This design was run with modified .lib files in place of the original ASAP7 PDK's. Gate delays, capacitances and power were changed (see the excerpt below), so these are not the results of the original ASAP7. The PDK's .lef, .gds and wire RC files are unchanged.

## config.mk

```make
export PLATFORM = asap7
export DESIGN_NAME = lvda_int_sched_flat
export DESIGN_NICKNAME = d
export VERILOG_FILES = /design/src/rtl/lvda_int_sched_pkg.sv /design/src/rtl/lvda_int_sched_if.sv /design/src/rtl/lvda_int_sched_prienc.sv /design/src/rtl/lvda_int_sched.sv /design/src/flat_wrapper.sv
export SDC_FILE = /design/constraint.sdc
export NUM_CORES = 1
export LEC_CHECK = 0
export ABC_AREA = 1
export BUFFER_PORTS_ARGS = -buffer_cell BUFx4_ASAP7_75t_R
export CORE_MARGIN = 1
export CORE_UTILIZATION = 60
export CORNER = WC
export CTS_BUF_LIST = BUFx8_ASAP7_75t_R BUFx16f_ASAP7_75t_R
export DETAILED_ROUTE_END_ITERATION = 6
export PLACE_DENSITY = 0.91
export SYNTH_ARGS = -nofsm -noshare
export SYNTH_HDL_FRONTEND = slang
export SYNTH_HIERARCHICAL = 1
export SYNTH_MINIMUM_KEEP_SIZE = 0
export SYNTH_SLANG_ARGS = --single-unit
export WC_NLDM_LIB_FILES = /design/modified/asap7sc7p5t_AO_RVT_SS_nldm_211120.lib /design/modified/asap7sc7p5t_INVBUF_RVT_SS_nldm_220122.lib /design/modified/asap7sc7p5t_OA_RVT_SS_nldm_211120.lib /design/modified/asap7sc7p5t_SIMPLE_RVT_SS_nldm_211120.lib /design/modified/asap7sc7p5t_SEQ_RVT_SS_nldm_220123.lib
```

## constraint.sdc

```tcl
# times in ps, capacitances in fF
create_clock -name SIM_CLK -period 1600 [get_ports SIM_CLK]
set_clock_uncertainty 5 [all_clocks]
set_input_delay 240 -clock SIM_CLK [delete_from_list [all_inputs] [get_ports SIM_CLK]]
set_output_delay 240 -clock SIM_CLK [all_outputs]
set_load 2 [all_outputs]
```

## src/rtl/lvda_int_sched_pkg.sv

```systemverilog
// Shared types and helpers for the LVDA interrupt scheduler.
// The state enum, default sizing and the lowest-set-bit priority encode.
package lvda_int_pkg;

    localparam int NUM_INT_DEF = 12;
    localparam int IDX_W_DEF   = 4;
    localparam int HOLDOFF_DEF = 3;
    localparam int HOLD_CNT_W  = 8;

    typedef enum logic [1:0] {
        IDLE,
        REQ,
        SERVICE,
        HOLD
    } sched_state_t;

    // Index 0 is the highest priority, so scan downward and keep the last hit.
    function automatic int lowest_set(input logic [31:0] vec, input int width);
        lowest_set = 0;
        for (int i = width - 1; i >= 0; i--) begin
            if (vec[i]) begin
                lowest_set = i;
            end
        end
    endfunction

endpackage

```

## src/rtl/lvda_int_sched_if.sv

```systemverilog
// Register-decode and computer-handshake bundle for the interrupt scheduler.
// The master side drives strobes and acknowledges; the scheduler is the slave.
interface lvda_int_sched_if #(
    parameter int NUM_INT = 12,
    parameter int IDX_W   = 4
);
    logic               V1;
    logic [NUM_INT-1:0] INT_RAW;
    logic               ICR_WR;
    logic               ICR_SET;
    logic [NUM_INT-1:0] ICR_DATA;
    logic               PEND_CLR;
    logic [NUM_INT-1:0] PEND_CLR_DATA;
    logic               INT_ACK;
    logic               INT_DONE;
    logic               INT_REQ;
    logic [IDX_W-1:0]   INT_VEC;
    logic [NUM_INT-1:0] ICR_Q;
    logic [NUM_INT-1:0] PEND_Q;
    logic               BUSY;
    logic               ACK_ERR;

    modport master (
        output V1, INT_RAW, ICR_WR, ICR_SET, ICR_DATA, PEND_CLR, PEND_CLR_DATA,
               INT_ACK, INT_DONE,
        input  INT_REQ, INT_VEC, ICR_Q, PEND_Q, BUSY, ACK_ERR
    );

    modport slave (
        input  V1, INT_RAW, ICR_WR, ICR_SET, ICR_DATA, PEND_CLR, PEND_CLR_DATA,
               INT_ACK, INT_DONE,
        output INT_REQ, INT_VEC, ICR_Q, PEND_Q, BUSY, ACK_ERR
    );
endinterface

```

## src/rtl/lvda_int_sched_prienc.sv

```systemverilog
// Fixed-priority encoder: reports the lowest set index and whether any bit is set.
module lvda_int_prienc
    import lvda_int_pkg::*;
#(
    parameter int NUM_INT = NUM_INT_DEF,
    parameter int IDX_W   = IDX_W_DEF
) (
    input  logic [NUM_INT-1:0] bits,
    output logic [IDX_W-1:0]   idx,
    output logic               valid
);

    logic [31:0] bits_ext;

    assign bits_ext = 32'(bits);
    assign idx      = IDX_W'(lowest_set(bits_ext, NUM_INT));
    assign valid    = |bits;

endmodule

```

## src/rtl/lvda_int_sched.sv

```systemverilog
// LVDA interrupt scheduler: latches source edges, masks them with the inhibit
// register and runs one request/acknowledge/end-of-service handshake at a time.
module lvda_int_sched
    import lvda_int_pkg::*;
#(
    parameter int NUM_INT = NUM_INT_DEF,
    parameter int IDX_W   = IDX_W_DEF,
    parameter int HOLDOFF = HOLDOFF_DEF
) (
    input  logic            SIM_CLK,
    input  logic            SIM_RST,
    lvda_int_sched_if.slave bus
);

    sched_state_t            state;
    sched_state_t            state_next;
    logic [NUM_INT-1:0]      prev_raw;
    logic [NUM_INT-1:0]      pend;
    logic [NUM_INT-1:0]      icr;
    logic [NUM_INT-1:0]      rise;
    logic [NUM_INT-1:0]      clr;
    logic [NUM_INT-1:0]      ack_mask;
    logic [NUM_INT-1:0]      active;
    logic [IDX_W-1:0]        vec;
    logic [IDX_W-1:0]        vec_next;
    logic [IDX_W-1:0]        win_idx;
    logic                    win_valid;
    logic                    req;
    logic                    req_next;
    logic                    ack_err;
    logic                    ack_err_next;
    logic                    ack_take;
    logic [HOLD_CNT_W-1:0]   hold_cnt;
    logic [HOLD_CNT_W-1:0]   hold_cnt_next;

    assign rise     = bus.INT_RAW & ~prev_raw;
    assign active   = pend & ~icr;
    assign ack_mask = ack_take ? (NUM_INT'(1) << vec) : '0;
    assign clr      = (bus.PEND_CLR ? bus.PEND_CLR_DATA : '0) | ack_mask;

    lvda_int_prienc #(
        .NUM_INT (NUM_INT),
        .IDX_W   (IDX_W)
    ) u_prienc (
        .bits  (active),
        .idx   (win_idx),
        .valid (win_valid)
    );

    // Edge history, pending and inhibit registers; a new edge beats any clear.
    always_ff @(posedge SIM_CLK or negedge SIM_RST) begin
        if (!SIM_RST) begin
            prev_raw <= '0;
            pend     <= '0;
            icr      <= '1;
        end else if (bus.V1) begin
            prev_raw <= bus.INT_RAW;
            pend     <= (pend & ~clr) | rise;
            if (bus.ICR_WR) begin
                icr <= bus.ICR_SET ? (icr | bus.ICR_DATA) : (icr & ~bus.ICR_DATA);
            end
        end
    end

    always_ff @(posedge SIM_CLK or negedge SIM_RST) begin
        if (!SIM_RST) begin
            state    <= IDLE;
            req      <= 1'b0;
            vec      <= '0;
            ack_err  <= 1'b0;
            hold_cnt <= '0;
        end else if (bus.V1) begin
            state    <= state_next;
            req      <= req_next;
            vec      <= vec_next;
            ack_err  <= ack_err_next;
            hold_cnt <= hold_cnt_next;
        end
    end

    // An acknowledge outranks withdrawal; only REQ accepts it, elsewhere it is an error.
    always_comb begin
        state_next    = state;
        req_next      = req;
        vec_next      = vec;
        hold_cnt_next = hold_cnt;
        ack_err_next  = 1'b0;
        ack_take      = 1'b0;
        unique case (state)
            IDLE: begin
                ack_err_next = bus.INT_ACK;
                if (win_valid) begin
                    state_next = REQ;
                    vec_next   = win_idx;
                    req_next   = 1'b1;
                end
            end
            REQ: begin
                if (bus.INT_ACK) begin
                    state_next = SERVICE;
                    req_next   = 1'b0;
                    ack_take   = 1'b1;
                end else if (!pend[vec] || icr[vec]) begin
                    state_next = IDLE;
                    req_next   = 1'b0;
                end
            end
            SERVICE: begin
                ack_err_next = bus.INT_ACK;
                if (bus.INT_DONE) begin
                    if (HOLDOFF == 0) begin
                        state_next = IDLE;
                    end else begin
                        state_next    = HOLD;
                        hold_cnt_next = HOLD_CNT_W'(HOLDOFF - 1);
                    end
                end
            end
            HOLD: begin
                ack_err_next = bus.INT_ACK;
                if (hold_cnt == '0) begin
                    state_next = IDLE;
                end else begin
                    hold_cnt_next = hold_cnt - 1'b1;
                end
            end
            default: begin
                state_next = IDLE;
                req_next   = 1'b0;
            end
        endcase
    end

    assign bus.INT_REQ = req;
    assign bus.INT_VEC = vec;
    assign bus.ICR_Q   = icr;
    assign bus.PEND_Q  = pend;
    assign bus.BUSY    = (state != IDLE);
    assign bus.ACK_ERR = ack_err;

endmodule

```

## src/flat_wrapper.sv

```systemverilog
// flat-port wrapper written by rule: the top's interface ports become plain ports
module lvda_int_sched_flat import lvda_int_pkg::*;
#(
    parameter int NUM_INT = NUM_INT_DEF,
    parameter int IDX_W   = IDX_W_DEF,
    parameter int HOLDOFF = HOLDOFF_DEF
)
  (SIM_CLK, SIM_RST, bus_V1, bus_INT_RAW, bus_ICR_WR, bus_ICR_SET, bus_ICR_DATA, bus_PEND_CLR, bus_PEND_CLR_DATA, bus_INT_ACK, bus_INT_DONE, bus_INT_REQ, bus_INT_VEC, bus_ICR_Q, bus_PEND_Q, bus_BUSY, bus_ACK_ERR);
  lvda_int_sched_if #(.NUM_INT(NUM_INT), .IDX_W(IDX_W)) bus_i ();
  input  logic SIM_CLK;
  input  logic SIM_RST;
  input wire logic [$bits(bus_i.V1)-1:0] bus_V1;
  input wire logic [$bits(bus_i.INT_RAW)-1:0] bus_INT_RAW;
  input wire logic [$bits(bus_i.ICR_WR)-1:0] bus_ICR_WR;
  input wire logic [$bits(bus_i.ICR_SET)-1:0] bus_ICR_SET;
  input wire logic [$bits(bus_i.ICR_DATA)-1:0] bus_ICR_DATA;
  input wire logic [$bits(bus_i.PEND_CLR)-1:0] bus_PEND_CLR;
  input wire logic [$bits(bus_i.PEND_CLR_DATA)-1:0] bus_PEND_CLR_DATA;
  input wire logic [$bits(bus_i.INT_ACK)-1:0] bus_INT_ACK;
  input wire logic [$bits(bus_i.INT_DONE)-1:0] bus_INT_DONE;
  output wire logic [$bits(bus_i.INT_REQ)-1:0] bus_INT_REQ;
  output wire logic [$bits(bus_i.INT_VEC)-1:0] bus_INT_VEC;
  output wire logic [$bits(bus_i.ICR_Q)-1:0] bus_ICR_Q;
  output wire logic [$bits(bus_i.PEND_Q)-1:0] bus_PEND_Q;
  output wire logic [$bits(bus_i.BUSY)-1:0] bus_BUSY;
  output wire logic [$bits(bus_i.ACK_ERR)-1:0] bus_ACK_ERR;
  assign bus_i.V1 = bus_V1;
  assign bus_i.INT_RAW = bus_INT_RAW;
  assign bus_i.ICR_WR = bus_ICR_WR;
  assign bus_i.ICR_SET = bus_ICR_SET;
  assign bus_i.ICR_DATA = bus_ICR_DATA;
  assign bus_i.PEND_CLR = bus_PEND_CLR;
  assign bus_i.PEND_CLR_DATA = bus_PEND_CLR_DATA;
  assign bus_i.INT_ACK = bus_INT_ACK;
  assign bus_i.INT_DONE = bus_INT_DONE;
  assign bus_INT_REQ = bus_i.INT_REQ;
  assign bus_INT_VEC = bus_i.INT_VEC;
  assign bus_ICR_Q = bus_i.ICR_Q;
  assign bus_PEND_Q = bus_i.PEND_Q;
  assign bus_BUSY = bus_i.BUSY;
  assign bus_ACK_ERR = bus_i.ACK_ERR;
  lvda_int_sched #(.NUM_INT(NUM_INT), .IDX_W(IDX_W), .HOLDOFF(HOLDOFF)) u_core (.SIM_CLK(SIM_CLK), .SIM_RST(SIM_RST), .bus(bus_i));
endmodule
```

## asap7_excerpts/config.mk

```make
# Some lines of asap7/config.mk
# The design's config.mk overrides what is set with ?=.
export DONT_USE_CELLS          = *x1p*_ASAP7* *xp*_ASAP7*
export DONT_USE_CELLS          += SDF* ICG*
export IO_PLACER_H             ?= M4
export IO_PLACER_V             ?= M5
export PLACE_DENSITY ?= 0.60
export MIN_ROUTING_LAYER       ?= M2
export MIN_CLK_ROUTING_LAYER   ?= M4
export MAX_ROUTING_LAYER       ?= M7
```

## asap7_excerpts/tech.lef

```lef
# Some lines of asap7/lef/asap7_tech_1x_201209.lef
LAYER M2
  TYPE ROUTING ;
  DIRECTION HORIZONTAL ;
  WIDTH 0.018 ;
  PITCH 0.045 0.036 ;
END M2
LAYER M3
  TYPE ROUTING ;
  DIRECTION VERTICAL ;
  PITCH 0.036 ;
  WIDTH 0.018 ;
END M3
LAYER M4
  TYPE ROUTING ;
  DIRECTION HORIZONTAL ;
  PITCH 0.048 ;
  WIDTH 0.024 ;
END M4
LAYER M5
  TYPE ROUTING ;
  DIRECTION VERTICAL ;
  PITCH 0.048 ;
  WIDTH 0.024 ;
END M5
LAYER M6
  TYPE ROUTING ;
  DIRECTION HORIZONTAL ;
  PITCH 0.064 ;
  WIDTH 0.032 ;
END M6
LAYER M7
  TYPE ROUTING ;
  DIRECTION VERTICAL ;
  PITCH 0.064 ;
  WIDTH 0.032 ;
  TYPE ROUTING ;
  DIRECTION VERTICAL ;
END M7
# Some lines of asap7/lef/asap7sc7p5t_28_R_1x_220121a.lef
SITE asap7sc7p5t
  CLASS CORE ;
  SIZE 0.054 BY 0.270 ;
END asap7sc7p5t
```

## asap7_excerpts/setRC.tcl

```tcl
# Some lines of asap7/setRC.tcl
# kohm/um and fF/um, for estimates until the routed wires are extracted.
set_layer_rc -layer M2 -resistance 4.62311E-02 -capacitance 1.84542E-01
set_layer_rc -layer M3 -resistance 3.63251E-02 -capacitance 1.53955E-01
set_layer_rc -layer M4 -resistance 2.03083E-02 -capacitance 1.89434E-01
set_layer_rc -layer M5 -resistance 1.93005E-02 -capacitance 1.71593E-01
set_layer_rc -layer M6 -resistance 1.18619E-02 -capacitance 1.76146E-01
set_layer_rc -layer M7 -resistance 1.25311E-02 -capacitance 1.47030E-01
set_wire_rc -signal -resistance 3.23151E-02 -capacitance 1.73323E-01
set_wire_rc -clock -resistance 5.13971E-02 -capacitance 1.44549E-01
```

## asap7_excerpts/modified/cells.lib

```liberty
/* modified .lib: these are not the original PDK's values */
/* An excerpt, not the whole library; the values are the modified ones that the flow read. Cells:
   for some kinds of gate, the type with the most total area after synthesis of run 1. It also
   covers part of the worst setup path after synthesis of run 1. Some of that path's arcs have their
   delay table, with only the index points near the path's slews and loads. Of an arc's conditions,
   only those that set its delay on the path are kept. Further tables are examples, with their first
   few index points only. All files have the units and conditions of the first. Everything else is
   left out. */
/* /design/modified/asap7sc7p5t_AO_RVT_SS_nldm_211120.lib (modified) */
library (asap7sc7p5t_AO_RVT_SS_nldm_211120) {
  delay_model : table_lookup;
  capacitive_load_unit (1,ff);
  leakage_power_unit : "1pW";
  time_unit : "1ps";
  voltage_unit : "1V";
  nom_voltage : 0.63;
  lu_table_template (delay_template_7x7_x1) {
    variable_1 : input_net_transition;
    variable_2 : total_output_net_capacitance;
  }
  power_lut_template (power_template_7x7_x1) {
    variable_1 : input_transition_time;
    variable_2 : total_output_net_capacitance;
  }
  cell (AO21x1_ASAP7_75t_R) {
    area : 0.08748;
    leakage_power () {
      value : 2058.29;
    }
    pin (Y) {
      direction : output;
      function : "(A1 * A2) + (B)";
      timing () {
        related_pin : "A1";
        timing_sense : positive_unate;
        timing_type : combinational;
        cell_rise (delay_template_7x7_x1) {
          index_1 ("5, 10, 20");
          index_2 ("0.72, 1.44");
          values ( \
            "27.2287, 33.0228", \
            "28.6221, 34.4197", \
            "31.3171, 37.0768" \
          );
        }
      }
      internal_power () {
        related_pin : "B";
        when : "(!A1 * !A2)";
        rise_power (power_template_7x7_x1) {
          index_1 ("5, 10, 20");
          index_2 ("0.72, 1.44");
          values ( \
            "0.0833931, 0.0861288", \
            "0.0809775, 0.083819", \
            "0.0765361, 0.0790503" \
          );
        }
      }
    }
    pin (A1) {
      direction : input;
      capacitance : 0.730599;
      rise_capacitance : 0.730599;
      fall_capacitance : 0.720025;
    }
    pin (A2) {
      direction : input;
      capacitance : 0.750118;
      rise_capacitance : 0.74978;
      fall_capacitance : 0.750118;
    }
    pin (B) {
      direction : input;
      capacitance : 0.75138;
      rise_capacitance : 0.745984;
      fall_capacitance : 0.75138;
    }
  }
}
/* /design/modified/asap7sc7p5t_INVBUF_RVT_SS_nldm_220122.lib (modified) */
library (asap7sc7p5t_INVBUF_RVT_SS_nldm_211120) {
  lu_table_template (delay_template_7x7_x1) {
    variable_1 : input_net_transition;
    variable_2 : total_output_net_capacitance;
  }
  cell (BUFx2_ASAP7_75t_R) {
    area : 0.0729;
    leakage_power () {
      value : 1980.2;
    }
    pin (Y) {
      direction : output;
      function : "A";
      timing () {
        related_pin : "A";
        timing_sense : positive_unate;
        timing_type : combinational;
        cell_rise (delay_template_7x7_x1) {
          index_1 ("5, 10");
          index_2 ("1.44, 2.88");
          values ( \
            "27.58, 33.5664", \
            "29.7237, 35.7369" \
          );
        }
      }
    }
    pin (A) {
      direction : input;
      capacitance : 0.693905;
      rise_capacitance : 0.693905;
      fall_capacitance : 0.693734;
    }
  }
  cell (INVx1_ASAP7_75t_R) {
    area : 0.04374;
    leakage_power () {
      value : 1661.82;
    }
    pin (Y) {
      direction : output;
      function : "!A";
      timing () {
        related_pin : "A";
        timing_sense : negative_unate;
        timing_type : combinational;
        cell_rise (delay_template_7x7_x1) {
          index_1 ("40, 80");
          index_2 ("2.88, 5.76, 11.52");
          values ( \
            "35.4296, 53.1329, 88.3366", \
            "47.927, 67.717, 103.03" \
          );
        }
      }
    }
    pin (A) {
      direction : input;
      capacitance : 0.787122;
      rise_capacitance : 0.787122;
      fall_capacitance : 0.786232;
    }
  }
}
/* /design/modified/asap7sc7p5t_OA_RVT_SS_nldm_211120.lib (modified) */
library (asap7sc7p5t_OA_RVT_SS_nldm_211120) {
  lu_table_template (delay_template_7x7_x1) {
    variable_1 : input_net_transition;
    variable_2 : total_output_net_capacitance;
  }
  cell (OAI21x1_ASAP7_75t_R) {
    area : 0.11664;
    leakage_power () {
      value : 2653.8;
    }
    pin (Y) {
      direction : output;
      function : "(!A1 * !A2) + (!B)";
      timing () {
        related_pin : "B";
        timing_sense : negative_unate;
        timing_type : combinational;
        when : "(!A1 * A2)";
        cell_rise (delay_template_7x7_x1) {
          index_1 ("20, 40, 80");
          index_2 ("1.44, 2.88");
          values ( \
            "19.8012, 25.7178", \
            "26.4182, 34.3201", \
            "34.9405, 46.1817" \
          );
        }
      }
    }
    pin (A1) {
      direction : input;
      capacitance : 1.07965;
      rise_capacitance : 1.07965;
      fall_capacitance : 1.0694;
    }
    pin (A2) {
      direction : input;
      capacitance : 0.918085;
      rise_capacitance : 0.918085;
      fall_capacitance : 0.916124;
    }
    pin (B) {
      direction : input;
      capacitance : 1.22594;
      rise_capacitance : 1.22497;
      fall_capacitance : 1.22594;
    }
  }
}
/* /design/modified/asap7sc7p5t_SIMPLE_RVT_SS_nldm_211120.lib (modified) */
library (asap7sc7p5t_SIMPLE_RVT_SS_nldm_211120) {
  lu_table_template (delay_template_7x7_x1) {
    variable_1 : input_net_transition;
    variable_2 : total_output_net_capacitance;
  }
  power_lut_template (power_template_7x7_x1) {
    variable_1 : input_transition_time;
    variable_2 : total_output_net_capacitance;
  }
  cell (AND3x1_ASAP7_75t_R) {
    area : 0.08748;
    leakage_power () {
      value : 2593.42;
    }
    pin (Y) {
      direction : output;
      function : "(A * B * C)";
      timing () {
        related_pin : "C";
        timing_sense : positive_unate;
        timing_type : combinational;
        cell_rise (delay_template_7x7_x1) {
          index_1 ("20, 40");
          index_2 ("0.72, 1.44, 2.88, 5.76");
          values ( \
            "38.9567, 45.0616, 55.7138, 75.4513", \
            "42.8832, 49.0118, 59.6421, 79.3821" \
          );
        }
      }
    }
    pin (A) {
      direction : input;
      capacitance : 0.702295;
      rise_capacitance : 0.700219;
      fall_capacitance : 0.702295;
    }
    pin (B) {
      direction : input;
      capacitance : 0.65425;
      rise_capacitance : 0.65425;
      fall_capacitance : 0.64254;
    }
    pin (C) {
      direction : input;
      capacitance : 0.653239;
      rise_capacitance : 0.653239;
      fall_capacitance : 0.639265;
    }
  }
  cell (NAND2x1_ASAP7_75t_R) {
    area : 0.08748;
    leakage_power () {
      value : 2172.39;
    }
    pin (Y) {
      direction : output;
      function : "(!A) + (!B)";
      timing () {
        related_pin : "B";
        timing_sense : negative_unate;
        timing_type : combinational;
        cell_fall (delay_template_7x7_x1) {
          index_1 ("40, 80");
          index_2 ("0.72, 1.44, 2.88");
          values ( \
            "13.2166, 16.9953, 22.9438", \
            "16.9183, 22.1017, 30.3272" \
          );
        }
      }
      internal_power () {
        related_pin : "B";
        rise_power (power_template_7x7_x1) {
          index_1 ("5, 10");
          index_2 ("0.72, 1.44, 2.88");
          values ( \
            "0.199736, 0.205983, 0.210528", \
            "0.191533, 0.199355, 0.204773" \
          );
        }
      }
    }
    pin (A) {
      direction : input;
      capacitance : 1.3781;
      rise_capacitance : 1.3781;
      fall_capacitance : 1.32971;
    }
    pin (B) {
      direction : input;
      capacitance : 1.37742;
      rise_capacitance : 1.37728;
      fall_capacitance : 1.37742;
    }
  }
  cell (NOR2x1_ASAP7_75t_R) {
    area : 0.08748;
    leakage_power () {
      value : 1460.73;
    }
    pin (Y) {
      direction : output;
      function : "(!A * !B)";
      timing () {
        related_pin : "B";
        timing_sense : negative_unate;
        timing_type : combinational;
        cell_fall (delay_template_7x7_x1) {
          index_1 ("20, 40, 80");
          index_2 ("1.44, 2.88");
          values ( \
            "20.245, 27.7287", \
            "27.0918, 35.6262", \
            "36.9817, 48.6935" \
          );
        }
      }
    }
    pin (A) {
      direction : input;
      capacitance : 1.27868;
      rise_capacitance : 1.24181;
      fall_capacitance : 1.27868;
    }
    pin (B) {
      direction : input;
      capacitance : 1.29969;
      rise_capacitance : 1.29969;
      fall_capacitance : 1.29735;
    }
  }
  cell (OR3x1_ASAP7_75t_R) {
    area : 0.08748;
    leakage_power () {
      value : 1922.78;
    }
    pin (Y) {
      direction : output;
      function : "(A) + (B) + (C)";
      timing () {
        related_pin : "C";
        timing_sense : positive_unate;
        timing_type : combinational;
        cell_fall (delay_template_7x7_x1) {
          index_1 ("5, 10, 20, 40");
          index_2 ("1.44, 2.88");
          values ( \
            "40.386, 47.8825", \
            "41.3445, 48.8548", \
            "43.003, 50.4965", \
            "46.045, 53.513" \
          );
        }
      }
    }
    pin (A) {
      direction : input;
      capacitance : 0.565654;
      rise_capacitance : 0.565654;
      fall_capacitance : 0.564892;
    }
    pin (B) {
      direction : input;
      capacitance : 0.52623;
      rise_capacitance : 0.519438;
      fall_capacitance : 0.52623;
    }
    pin (C) {
      direction : input;
      capacitance : 0.526767;
      rise_capacitance : 0.517565;
      fall_capacitance : 0.526767;
    }
  }
  cell (TIEHIx1_ASAP7_75t_R) {
    area : 0.04374;
    leakage_power () {
      value : 1.24137;
    }
    pin (H) {
      direction : output;
      function : "1";
    }
  }
  cell (XOR2x2_ASAP7_75t_R) {
    area : 0.16038;
    leakage_power () {
      value : 6550.14;
    }
    pin (Y) {
      direction : output;
      function : "(A * !B) + (!A * B)";
      timing () {
        related_pin : "A";
        timing_sense : positive_unate;
        timing_type : combinational;
        when : "!B";
        cell_rise (delay_template_7x7_x1) {
          index_1 ("5, 10");
          index_2 ("1.44, 2.88");
          values ( \
            "28.833, 34.1623", \
            "30.1043, 35.4223" \
          );
        }
      }
    }
    pin (A) {
      direction : input;
      capacitance : 1.13532;
      rise_capacitance : 1.0499;
      fall_capacitance : 1.13532;
    }
    pin (B) {
      direction : input;
      capacitance : 1.20755;
      rise_capacitance : 1.20755;
      fall_capacitance : 1.19682;
    }
  }
}
/* /design/modified/asap7sc7p5t_SEQ_RVT_SS_nldm_220123.lib (modified) */
library (asap7sc7p5t_SEQ_RVT_SS_nldm_220123) {
  lu_table_template (delay_template_7x7) {
    variable_1 : input_net_transition;
    variable_2 : total_output_net_capacitance;
  }
  power_lut_template (passive_power_template_7x1) {
    variable_1 : input_transition_time;
  }
  cell (DFFASRHQNx1_ASAP7_75t_R) {
    area : 0.37908;
    leakage_power () {
      value : 6807.46;
    }
    pin (QN) {
      direction : output;
      function : "IQN";
      timing () {
        related_pin : "CLK";
        timing_sense : non_unate;
        timing_type : rising_edge;
        cell_fall (delay_template_7x7) {
          index_1 ("5, 10");
          index_2 ("1.44, 2.88, 5.76");
          values ( \
            "107.638, 124.673, 149.333", \
            "109.862, 126.9, 151.543" \
          );
        }
      }
    }
    pin (CLK) {
      direction : input;
      capacitance : 0.598895;
      rise_capacitance : 0.598895;
      fall_capacitance : 0.598086;
      internal_power () {
        when : "(!D * !RESETN * !SETN * !QN)";
        rise_power (passive_power_template_7x1) {
          index_1 ("5, 10");
          values ( \
            "0.186796, 0.185412" \
          );
        }
      }
    }
    pin (D) {
      direction : input;
      capacitance : 0.728379;
      rise_capacitance : 0.728379;
      fall_capacitance : 0.719936;
    }
    pin (RESETN) {
      direction : input;
      capacitance : 0.971554;
      rise_capacitance : 0.971554;
      fall_capacitance : 0.967471;
    }
    pin (SETN) {
      direction : input;
      capacitance : 1.41645;
      rise_capacitance : 1.41645;
      fall_capacitance : 1.41574;
    }
    ff (IQN,IQNN) {
      clear : "!SETN";
      clocked_on : "CLK";
      next_state : "!D";
      preset : "!RESETN";
    }
  }
}
```

The following results are with the modified .lib, not the original.
Cells and area after synthesis of run 1, for the excerpt's cell types.
Instances and area: DFFASRHQNx1 (count 52, area 19.712 µm²); NAND2x1 (count 82, area 7.173 µm²); AO21x1 (count 58, area 5.074 µm²); NOR2x1 (count 37, area 3.237 µm²); INVx1 (count 70, area 3.062 µm²); OR3x1 (count 27, area 2.362 µm²); OAI21x1 (count 15, area 1.750 µm²); AND3x1 (count 15, area 1.312 µm²); BUFx2 (count 11, area 0.802 µm²); XOR2x2 (count 4, area 0.642 µm²); TIEHIx1 (count 1, area 0.044 µm²); other types (18) (count 65, area 8.165 µm²); all cells (count 437, area 53.334 µm²).

Slew, load and delay along the worst setup path after synthesis of run 1. Ideal clock, no wire load.

Path type: register to register. Clock arrival at the launching flip-flop: 0.0 ps.

Arc by arc: DFFASRHQNx1 (pins CLK to QN, edge in and out rise to fall, input slew 0.0 ps, fanout 2, load 1.86 fF, cell delay 110.3 ps); INVx1 (pins A to Y, edge in and out fall to rise, input slew 59.1 ps, fanout 3, load 4.03 fF, cell delay 48.9 ps); NOR2x1 (pins B to Y, edge in and out rise to fall, input slew 66.2 ps, fanout 1, load 1.51 fF, cell delay 34.1 ps); INVx2 (pins A to Y, edge in and out fall to rise, input slew 40.5 ps, fanout 3, load 3.41 fF, cell delay 26.9 ps); AND3x1 (pins C to Y, edge in and out rise to rise, input slew 32.3 ps, fanout 2, load 1.49 fF, cell delay 47.9 ps); AND4x1 (pins A to Y, edge in and out rise to rise, input slew 32.2 ps, fanout 2, load 2.75 fF, cell delay 65.0 ps); NAND2x1 (pins B to Y, edge in and out rise to fall, input slew 53.0 ps, fanout 2, load 1.17 fF, cell delay 17.0 ps); OR3x1 (pins C to Y, edge in and out fall to fall, input slew 19.1 ps, fanout 2, load 2.31 fF, cell delay 47.4 ps); NAND3x1 (pins B to Y, edge in and out fall to rise, input slew 29.0 ps, fanout 1, load 0.79 fF, cell delay 19.8 ps); INVx1 (pins A to Y, edge in and out rise to fall, input slew 26.9 ps, fanout 3, load 4.50 fF, cell delay 33.3 ps); OAI21x1 (pins B to Y, edge in and out fall to rise, input slew 46.6 ps, fanout 2, load 2.75 fF, cell delay 35.5 ps); NAND2x1 (pins B to Y, edge in and out rise to fall, input slew 65.6 ps, fanout 1, load 1.38 fF, cell delay 19.9 ps); NAND2x1 (pins B to Y, edge in and out fall to rise, input slew 22.6 ps, fanout 1, load 0.73 fF, cell delay 13.7 ps).

Data arrival time: 519.8 ps. Data required time: 1552.7 ps. Slack: 1032.9 ps.

The following results are with the modified .lib, not the original.
==> results of run 1 <==
## logic make-up after synthesis
group / synth area share
AND/OR/NAND/NOR: 0.373
flip-flops: 0.370
buffers and inverters: 0.101
AO/OA/AOI/OAI: 0.144
other: 0.000820
XOR/XNOR: 0.0120
## metrics by stage
step,cell area [um2],setup WS (ps),hold WS [ps],util
6_report,64.9,844,102,0.752
5_1_grt,64.9,833,105,0.752
4_1_cts,64.9,845,102,0.752
3_5_place_dp,63.6,950,103,0.738
3_3_place_gp,63.6,956,101,0.738
2_1_floorplan,55.6,1033,96.8,-
## worst reg2reg max path, stage delays in order, from the launching register on
cell,delay (ps)
DFFASRHQNx1,111
BUFx2,107
INVx2,110
NAND2x1,42
OAI22x1,40
NOR2x1,33
OAI21x1,49
INVx1,36
OAI21x1,51
NAND2x1,22
NAND2x1,15
## cell usage in the layout (no fill, tap or decap), drive strengths merged
| master | netlist | layout |
|---|---|---|
| BUF | 18 | 84 |
| NAND2 | 83 | 83 |
| INV | 78 | 80 |
| AO21 | 58 | 58 |
| DFFASRHQN | 52 | 52 |
| TIEHI | 1 | 52 |
| NOR2 | 37 | 37 |
| OR3 | 29 | 29 |
| NAND3 | 26 | 26 |
| AND3 | 15 | 15 |
| OAI21 | 15 | 15 |
| AND2 | 6 | 6 |
| OR2 | 5 | 5 |
| XOR2 | 4 | 4 |
| AOI21 | 3 | 3 |
| OA21 | 2 | 2 |
| AND4 | 2 | 2 |
| OAI22 | 1 | 1 |
| OR4 | 1 | 1 |
| AOI211 | 1 | 1 |
## where the power goes
part           internal (mW)  leakage (nW)  total [mW]  switching [mW]
Sequential            0.0305           204      0.0395         0.00886
Clock                 0.0131          27.4      0.0261          0.0130
Combinational         0.0370           698      0.0937          0.0560
Total                 0.0807           930       0.159          0.0778
## sequential cells by signal, indices dropped and copies added (netlist names)
register and count:
u_core/bus.ACK_ERR 1, u_core/bus.INT_VEC 4, u_core/prev_raw 12, u_core/bus.ICR_Q 12, u_core/hold_cnt 8, u_core/state 2
u_core/bus.PEND_Q 12, u_core/bus.INT_REQ 1
## cell type report
class,instances,area share
Clock buffer,6,0.0162
Multi-Input combinational cell,288,0.435
Sequential cell,52,0.304
Tap cell,68,0.0306
Clock inverter,2,0.00270
Timing Repair Buffer,78,0.121
Tie cell,52,0.0351
Inverter,78,0.0557
## metal layers
layer  vias to the layer above  share of wire  track usage
M7                           -              0            0
M6                           0              0            0
M5                           0          0.038       0.0289
M4                          47          0.093       0.0268
M3                         241           0.53        0.216
M2                        2181           0.34        0.222
M1                        1555              -            -
## worst min path at each step
stage | from | end | slack (ps)
floorplan | u_core/hold_cnt[3]$_DFFE_PN0P_ | u_core/hold_cnt[3]$_DFFE_PN0P_ | 97
global placement | u_core/hold_cnt[7]$_DFFE_PN0P_ | u_core/hold_cnt[7]$_DFFE_PN0P_ | 101
detailed placement | u_core/hold_cnt[7]$_DFFE_PN0P_ | u_core/hold_cnt[7]$_DFFE_PN0P_ | 103
CTS | u_core/hold_cnt[7]$_DFFE_PN0P_ | u_core/hold_cnt[7]$_DFFE_PN0P_ | 102
global route | u_core/hold_cnt[7]$_DFFE_PN0P_ | u_core/hold_cnt[7]$_DFFE_PN0P_ | 105
finish | u_core/hold_cnt[7]$_DFFE_PN0P_ | u_core/hold_cnt[7]$_DFFE_PN0P_ | 102
==> metrics.txt, run 1 <==
Synth Flop Type DFFASRHQNx1; GRT overflow 0; Post-CTS Resized 0; Synth warnings 34; CTS clk-pin slew, worst paths 37 ps; Fin Setup TNS 0 ps; PortBufs 74; last element of the critical path bus_INT_VEC[0]; vias in the first global route 3759; footprint of the multi-input gates 28.2 um2; WP buf/inv 3; Pins Over Slew Limit 0; vias per cell 6.45; synth cell count leaders NAND2x1, INVx1, AO21x1; post-placement cell count 616; final net count 599; CTS tree built; Final Hold Viols 0; Rows 34; FF+latch count, synth 52; Mapped Cells 437; Mapped Area 53.3 um2; synth top area cells DFFASRHQNx1, NAND2x1, AO21x1; Hold Crit Depth 1; WL M3 562 um; clock tree buffer depth 2; worst vdd ir 908 uV; first-pass GRT wire length 1.76 mm; worst-skew pair later-pin latency 86 ps; fin crit share 0.472; Chip Height 11.4 um; Clock Tree Root BUFx8; initial drt markers 56; total power 0.159 mW; WL final 1.07 mm; final setup fails 0; Layout Cells excl Fill 624; FF/Latch Area 19.7 um2; largest area contributor in the netlist DFFASRHQNx1; Initial Util 0.618; Post-CTS Setup Bufs 0; Area Overhead vs Synth 21.6%; Yosys top cell area share 0.370; Final Critical Period 756 ps; Synth cell types 29; crit path DAT 511 ps; H-tree depth 2; outcome finished clean; Max Fanout on Critical Path 18; dpl hpwl 876 um; crit-path max cell delay 121 ps; sequential element share of the synthesized area 0.370; Mean Syn Cell Area 0.122 um2; Lkg Pwr 930 nW; reg2reg setup slack 948 ps; asr flop ratio synth 1.00; fraction of layout cells with a size suffix above 1 0.207; final-layout fill cell count 457; reg2reg end u_core/state[0]$_DFFE_PN0P_; clock sink count 52; worst r2r path cells 10; cell family contributing the most delay on the critical path buffers and inverters; CP Depth 3; Worst slew margin 0.261; max cap viols 0; Die Wd 11.4 um; RR Startpoint u_core/bus.INT_VEC[0]$_DFFE_PN0P_; Initial DRT Pass Iterations 2; # diodes 0; Crit. Startpoint u_core/bus.INT_VEC[0]$_DFFE_PN0P_; critical path, cell by cell BUFx2 > INVx2 > BUFx4; Critical Path Slowest Stage Cell BUFx2; GPL Wtd Cong 0.562; M4 routed WL 99 um; pwr/cell area 2460 mW/mm2; hold_buf cts 0; die area 131 um2; RSZ-0062 raised after global routing no; CTS Buf Count 5; pin count of the biggest net entering global routing 30; # IOs 75; M2 WL 364 um; most frequent cell after synthesis NAND2x1; Core Area 86.3 um2; post-route ant nets 0; WP data required 1355 ps; Total GRT Usage 0.101; crit end category output port; min-delay worst type reg2reg; Setup crit start kind register; actual slew at the worst max-slew pin 236 ps; vias 4024; Fmax 1320 MHz; Crit Path Category reg2out; DRC Markers 0; drt wl/cell 1.71 um
Power figures use the tool's default switching activity.
==> run 2: changes to the inputs <==
- ABC_AREA: 1 -> 0
- CORE_UTILIZATION: 60 -> 50
- PLACE_DENSITY: 0.91 -> 0.83
- clock period: 1600 -> 695 ps (I/O delays scaled with it)
The following results are with the modified .lib, not the original.
==> metrics.txt, run 2 <==
Die Wd 11.5 um (+0.26%); DRC Markers 0 (unchanged); Hold Slack 34.2 ps (-68.0 ps); Pins Over Slew Limit 0 (unchanged); dpl hpwl 735 um (-16%); first-pass GRT wire length 1.54 mm (-12%); actual slew at the worst max-slew pin 234 ps (-2.80 ps); Setup crit start kind register; Final Hold Viols 0 (unchanged); pin count of the biggest net entering global routing 52 (+73%); clock sink count 52 (unchanged); Yosys top cell area share 0.441 (+0.0711); largest area contributor in the netlist DFFASRHQNx1; post-route ant nets 0 (unchanged); Area Overhead vs Synth 26.0%; clock tree buffer depth 2 (unchanged); cell area after layout 56.4 um2 (-13%); WP data required 748 ps (-607 ps); asr flop ratio synth 1.00 (unchanged); Post-CTS Resized 0 (unchanged); H-tree depth 2 (unchanged); # diodes 0 (unchanged); Crit Path Category reg2reg; crit path DAT 642 ps (+132 ps); vias in the first global route 3288 (-13%); Synth cell types 38 (+31%); Final Critical Period 589 ps; fraction of layout cells with a size suffix above 1 0.289 (+0.0824); worst vdd ir 2030 uV (+120%); Initial Util 0.519 (-0.0997); max cap viols 0 (unchanged); initial drt markers 62 (+11%); most frequent cell after synthesis DFFASRHQNx1; M4 routed WL 122 um (+23%); worst-skew pair later-pin latency 87 ps (about the same); pwr/cell area 5370 mW/mm2 (+120%); die area 131 um2 (+0.53%); most frequent cells in the layout BUFx4, DFFASRHQNx1, TIEHIx1; GRT overflow 0 (unchanged); Chip Height 11.5 um (+0.26%); synth top area cells DFFASRHQNx1, AO21x1, NOR2x1; Crit. Startpoint u_core/bus.ICR_Q[5]$_DFFE_PN1P_; Core Area 86.3 um2 (unchanged); Critical Path Slowest Stage Cell DFFASRHQNx1; slack of the critical path 106 ps (-738 ps); RR Startpoint u_core/bus.ICR_Q[5]$_DFFE_PN1P_; PortBufs 74 (unchanged); vias 3559 (-12%); vias per cell 6.92 (+7.4%); M2 WL 332 um (-8.8%); sequential element share of the synthesized area 0.441 (+0.0711); GPL Wtd Cong 0.550 (-2.1%); crit end category register; RSZ-0062 raised after global routing no; CTS Buf Count 5 (unchanged); Synth warnings 34 (unchanged); Mean Syn Cell Area 0.137 um2 (+12%); final net count 489 (-18%); Post-CTS Setup Bufs 0 (unchanged); min-delay worst type in2async; fin crit share 0.848; WL M3 461 um (-18%); Fin Setup TNS 0 ps (unchanged); Mapped Area 44.7 um2 (-16%); synth cell count leaders DFFASRHQNx1, INVx1, AO21x1; Initial DRT Pass Iterations 4 (+2); most common cell after layout, fill and taps aside BUFx4; Clock Tree Root BUFx8; drt wl/cell 1.85 um (+8.3%); Fmax 1700 MHz; Total GRT Usage 0.0889 (-0.0126); total power 0.303 mW (+90%); hold_buf cts 0 (unchanged); FF+latch count, synth 52 (unchanged); pre-CTS WS 108 ps (-842 ps); Synth Flop Type DFFASRHQNx1; crit-path max cell delay 152 ps (+31 ps); WL final 952 um (-11%); Max Fanout on Critical Path 4 (-14); CTS tree built; CTS clk-pin slew, worst paths 37 ps (about the same); Rows 34 (unchanged); final setup fails 0 (unchanged); critical path, cell by cell AND2x2 > OR4x1 > OR5x2 > OR2x4 > OA211x2 > OA31x2 > XNOR2x2; Lkg Pwr 751 nW (-19%); final-layout fill cell count 489 (+7.0%); placed instance area 55.2 um2 (-13%); Mapped Cells 327 (-25%); # IOs 75 (unchanged); Worst slew margin 0.270 (+0.00876); outcome finished clean
==> run 2: changes by cell type after synthesis, moves of 4 or more <==
cell,before,now
AND3x1,15,22
INVx2,5,1
AO32x1,0,24
OAI21x1,15,2
NAND3x1,26,0
AND2x2,6,11
AO21x1,58,38
OR2x2,5,1
NAND2x1,82,21
OA211x2,0,12
INVx1,70,45
OR3x1,27,9
==> run 2: worst paths after layout <==
check	depth (start not counted)	slack [ps]	endpoint
min in group SIM_CLK	2	56	u_core/prev_raw[11]$_DFFE_PN0P_
max in group asynchronous	2	431	u_core/prev_raw[6]$_DFFE_PN0P_
worst max register to register	7	106	u_core/state[0]$_DFFE_PN0P_
worst min register to register	2	120	u_core/bus.ACK_ERR$_DFFE_PN0P_
worst max-delay path	7	106	u_core/state[0]$_DFFE_PN0P_
worst min-delay path	1	34	u_core/bus.ACK_ERR$_DFFE_PN0P_
==> run 2: power by group <==
group	switching (mW)	leakage (nW)	internal (mW)
logic	0.0792	515	0.0706
registers	0.0195	208	0.0718
clock network	0.0305	27.4	0.0303
==> run 2: logic make-up (layout without fill, tap and decap cells) <==
logic type | count (synthesis) | in the layout | synth area share
compound gates | 97 | 97 | 0.240
xor+xnor | 2 | 2 | 0.00717
buf+inv | 65 | 133 | 0.0844
flops | 52 | 52 | 0.441
other cells | 1 | 52 | 0.000978
simple gates | 110 | 110 | 0.227
==> run 2: layout make-up <==
cell class | instances | area [um2] | area share
multi-input cells | 209 | 21.2 | 0.376
flip-flops and latches | 52 | 19.7 | 0.350
repair buffers | 79 | 7.96 | 0.141
tie cells | 52 | 2.27 | 0.0403
inverters | 46 | 2.03 | 0.0359
well taps | 68 | 1.98 | 0.0352
clock buffers | 6 | 1.05 | 0.0186
clock inverters | 2 | 0.175 | 0.00310
==> run 2: worst max-delay path, delay by kind of cell (launching register included) <==
family,cells,cell delay [ps]
AOI/OAI and AO/OA,2,120
and+or+nand+nor,4,242
xor gates and xnor gates,1,42
DFF,1,152
==> run 2: per-stage QoR <==
stage          utilization  std cells
3_3_place_gp         0.639        506
6_report             0.654        514
2_1_floorplan            -        378
5_1_grt              0.654        514
4_1_cts              0.654        514
3_5_place_dp         0.639        506
==> run 2: per-layer routing <==
layer / global-route usage / part of all wire
M2: 0.201 / 0.35
M3: 0.174 / 0.48
M4: 0.0361 / 0.13
M5: 0.0261 / 0.037
M6: 0 / 0
M7: 0 / 0
==> run 3: changes to the inputs <==
- CORE_UTILIZATION: 50 -> 56
- PLACE_DENSITY: 0.83 -> 0.87
- clock period: 695 -> 580 ps (I/O delays scaled with it)
The following results are with the modified .lib, not the original.
==> metrics.txt, run 3 (same netlist as run 2, synthesis figures left out) <==
outcome finished clean; CTS clk-pin slew, worst paths 37 ps (about the same); M4 routed WL 121 um (-0.82%); first-pass GRT wire length 1.60 mm (+3.6%); Setup crit start kind register; worst-skew pair later-pin latency 87 ps (about the same); clock sink count 52 (unchanged); Post-CTS Setup Bufs 0 (unchanged); CTS tree built; vias per cell 6.77 (-2.2%); Core Area 77.0 um2 (-11%); GR Util M2 0.217 (+0.0157); crit-path max cell delay 117 ps (-35 ps); Critical Path Slowest Stage Cell DFFASRHQNx1; PortBufs 74 (unchanged); Post-CTS Resized 0 (unchanged); slack of the critical path 10.6 ps (-95.4 ps); die area 120 um2 (-8.9%); final net count 504 (+3.1%); max cap viols 0 (unchanged); DRC Markers 0 (unchanged); Final Util 0.746 (+0.0920); # diodes 0 (unchanged); actual slew at the worst max-slew pin 255 ps (+21.8 ps); Pins Over Slew Limit 0 (unchanged); # IOs 75 (unchanged); GPL Wtd Cong 0.564 (+2.6%); Fmax 1760 MHz (+3.4%); Final Critical Period 569 ps (-19.6 ps); Fin Setup TNS 0 ps (unchanged); Rows 32 (-5.9%); Worst slew margin 0.202 (-0.0681); worst vdd ir 3180 uV (+57%); WL final 996 um (+4.6%); pwr/cell area 6470 mW/mm2 (+21%); worst r2r path cells 8 (+1); Area Overhead vs Synth 28.3%; Crit Path Category reg2reg; Clock Tree Root BUFx8; fin crit share 0.982 (+0.134); vias in the first global route 3406 (+3.6%); reg2reg setup slack 11 ps (-95 ps); fraction of layout cells with a size suffix above 1 0.312 (+0.0231); crit path DAT 617 ps (-25 ps); pin count of the biggest net entering global routing 44 (-15%); Chip Height 10.9 um (-4.5%); clock tree buffer depth 2 (unchanged); pre-CTS WS 9.68 ps (-98.7 ps); initial drt markers 88 (+42%); M2 WL 317 um (-4.5%); critical path, cell by cell INVx1 > AND2x2 > OR4x1 > OR5x2 > OR2x4 > OA211x2 > OA31x2 > XNOR2x2; post-placement cell count 515 (+1.8%); dpl hpwl 779 um (+6.0%); hold_buf cts 0 (unchanged); CTS Buf Count 5 (unchanged); M4 Use GR 0.0379 (+0.00182); Initial DRT Pass Iterations 4 (unchanged); vias 3555 (-0.11%); most common cell after layout, fill and taps aside BUFx4; GRT overflow 0 (unchanged); total power 0.371 mW (+23%); Layout Cells excl Fill 525 (+2.1%); most frequent cells in the layout BUFx4, DFFASRHQNx1, TIEHIx1; Initial Util 0.581 (+0.0625); WP data required 628 ps (-121 ps); Final Hold Viols 0 (unchanged); Max Fanout on Critical Path 3 (-1); crit end category register; drt wl/cell 1.90 um (+2.4%); Die Wd 10.9 um (-4.5%); min-delay worst type in2async; post-route ant nets 0 (unchanged); WL M3 520 um (+13%); most used routing layer M2; H-tree depth 2 (unchanged); final setup fails 0 (unchanged); Lkg Pwr 769 nW (+2.4%); Global Route M3 Usage 0.215 (+0.0410); Total GRT Usage 0.102 (+0.0131)
run 3: worst paths after layout:
| check | from | endpoint |
|---|---|---|
| setup / recovery | u_core/bus.PEND_Q[5]$_DFFE_PN0P_ | u_core/state[0]$_DFFE_PN0P_ |
| hold reg to reg | u_core/bus.ACK_ERR$_DFFE_PN0P_ | u_core/bus.ACK_ERR$_DFFE_PN0P_ |
| setup reg to reg | u_core/bus.PEND_Q[5]$_DFFE_PN0P_ | u_core/state[0]$_DFFE_PN0P_ |
| min in group SIM_CLK | bus_INT_RAW[11] | u_core/prev_raw[11]$_DFFE_PN0P_ |
| hold / removal | SIM_RST | u_core/bus.INT_REQ$_DFFE_PN0P_ |
| max in group asynchronous | SIM_RST | u_core/hold_cnt[5]$_DFFE_PN0P_ |
run 3: report_power, final:
part           internal (mW)  leakage (nW)  total, mW  switching (mW)
Combinational         0.0913           533      0.194           0.102
Sequential            0.0860           208      0.106          0.0195
Clock                 0.0363          27.4     0.0720          0.0357
Total                  0.214           769      0.371           0.157
run 3: final cells by class:
type,instances,area (um2)
well taps,64,1.87
tie cells,52,2.27
clock buffers,6,1.05
fillers,413,19.6
inverters,46,2.03
multi-input cells,209,21.2
clock inverters,2,0.175
repair buffers,94,9.10
flip-flops and latches,52,19.7
run 3: through the flow:
stage	area, um2	hold WS (ps)
2_1_floorplan	47.0	30.6
6_report	57.4	33.1
4_1_cts	57.3	39.1
3_3_place_gp	56.0	122
5_1_grt	57.4	37.8
3_5_place_dp	56.0	122
run 3: critical path: cells and delay by family, from the launching register on:
family,cells,cell delay [ps]
flip-flops,1,117
AO/OA/AOI/OAI,2,121
XOR/XNOR,1,42
buffers and inverters,1,26
AND/OR/NAND/NOR,4,225
run 3: layer usage:
| layer | vias up | share of wire |
|---|---|---|
| M1 | 1348 | - |
| M2 | 1902 | 0.32 |
| M3 | 261 | 0.52 |
| M4 | 44 | 0.12 |
| M5 | 0 | 0.036 |
| M6 | 0 | 0 |
| M7 | - | 0 |
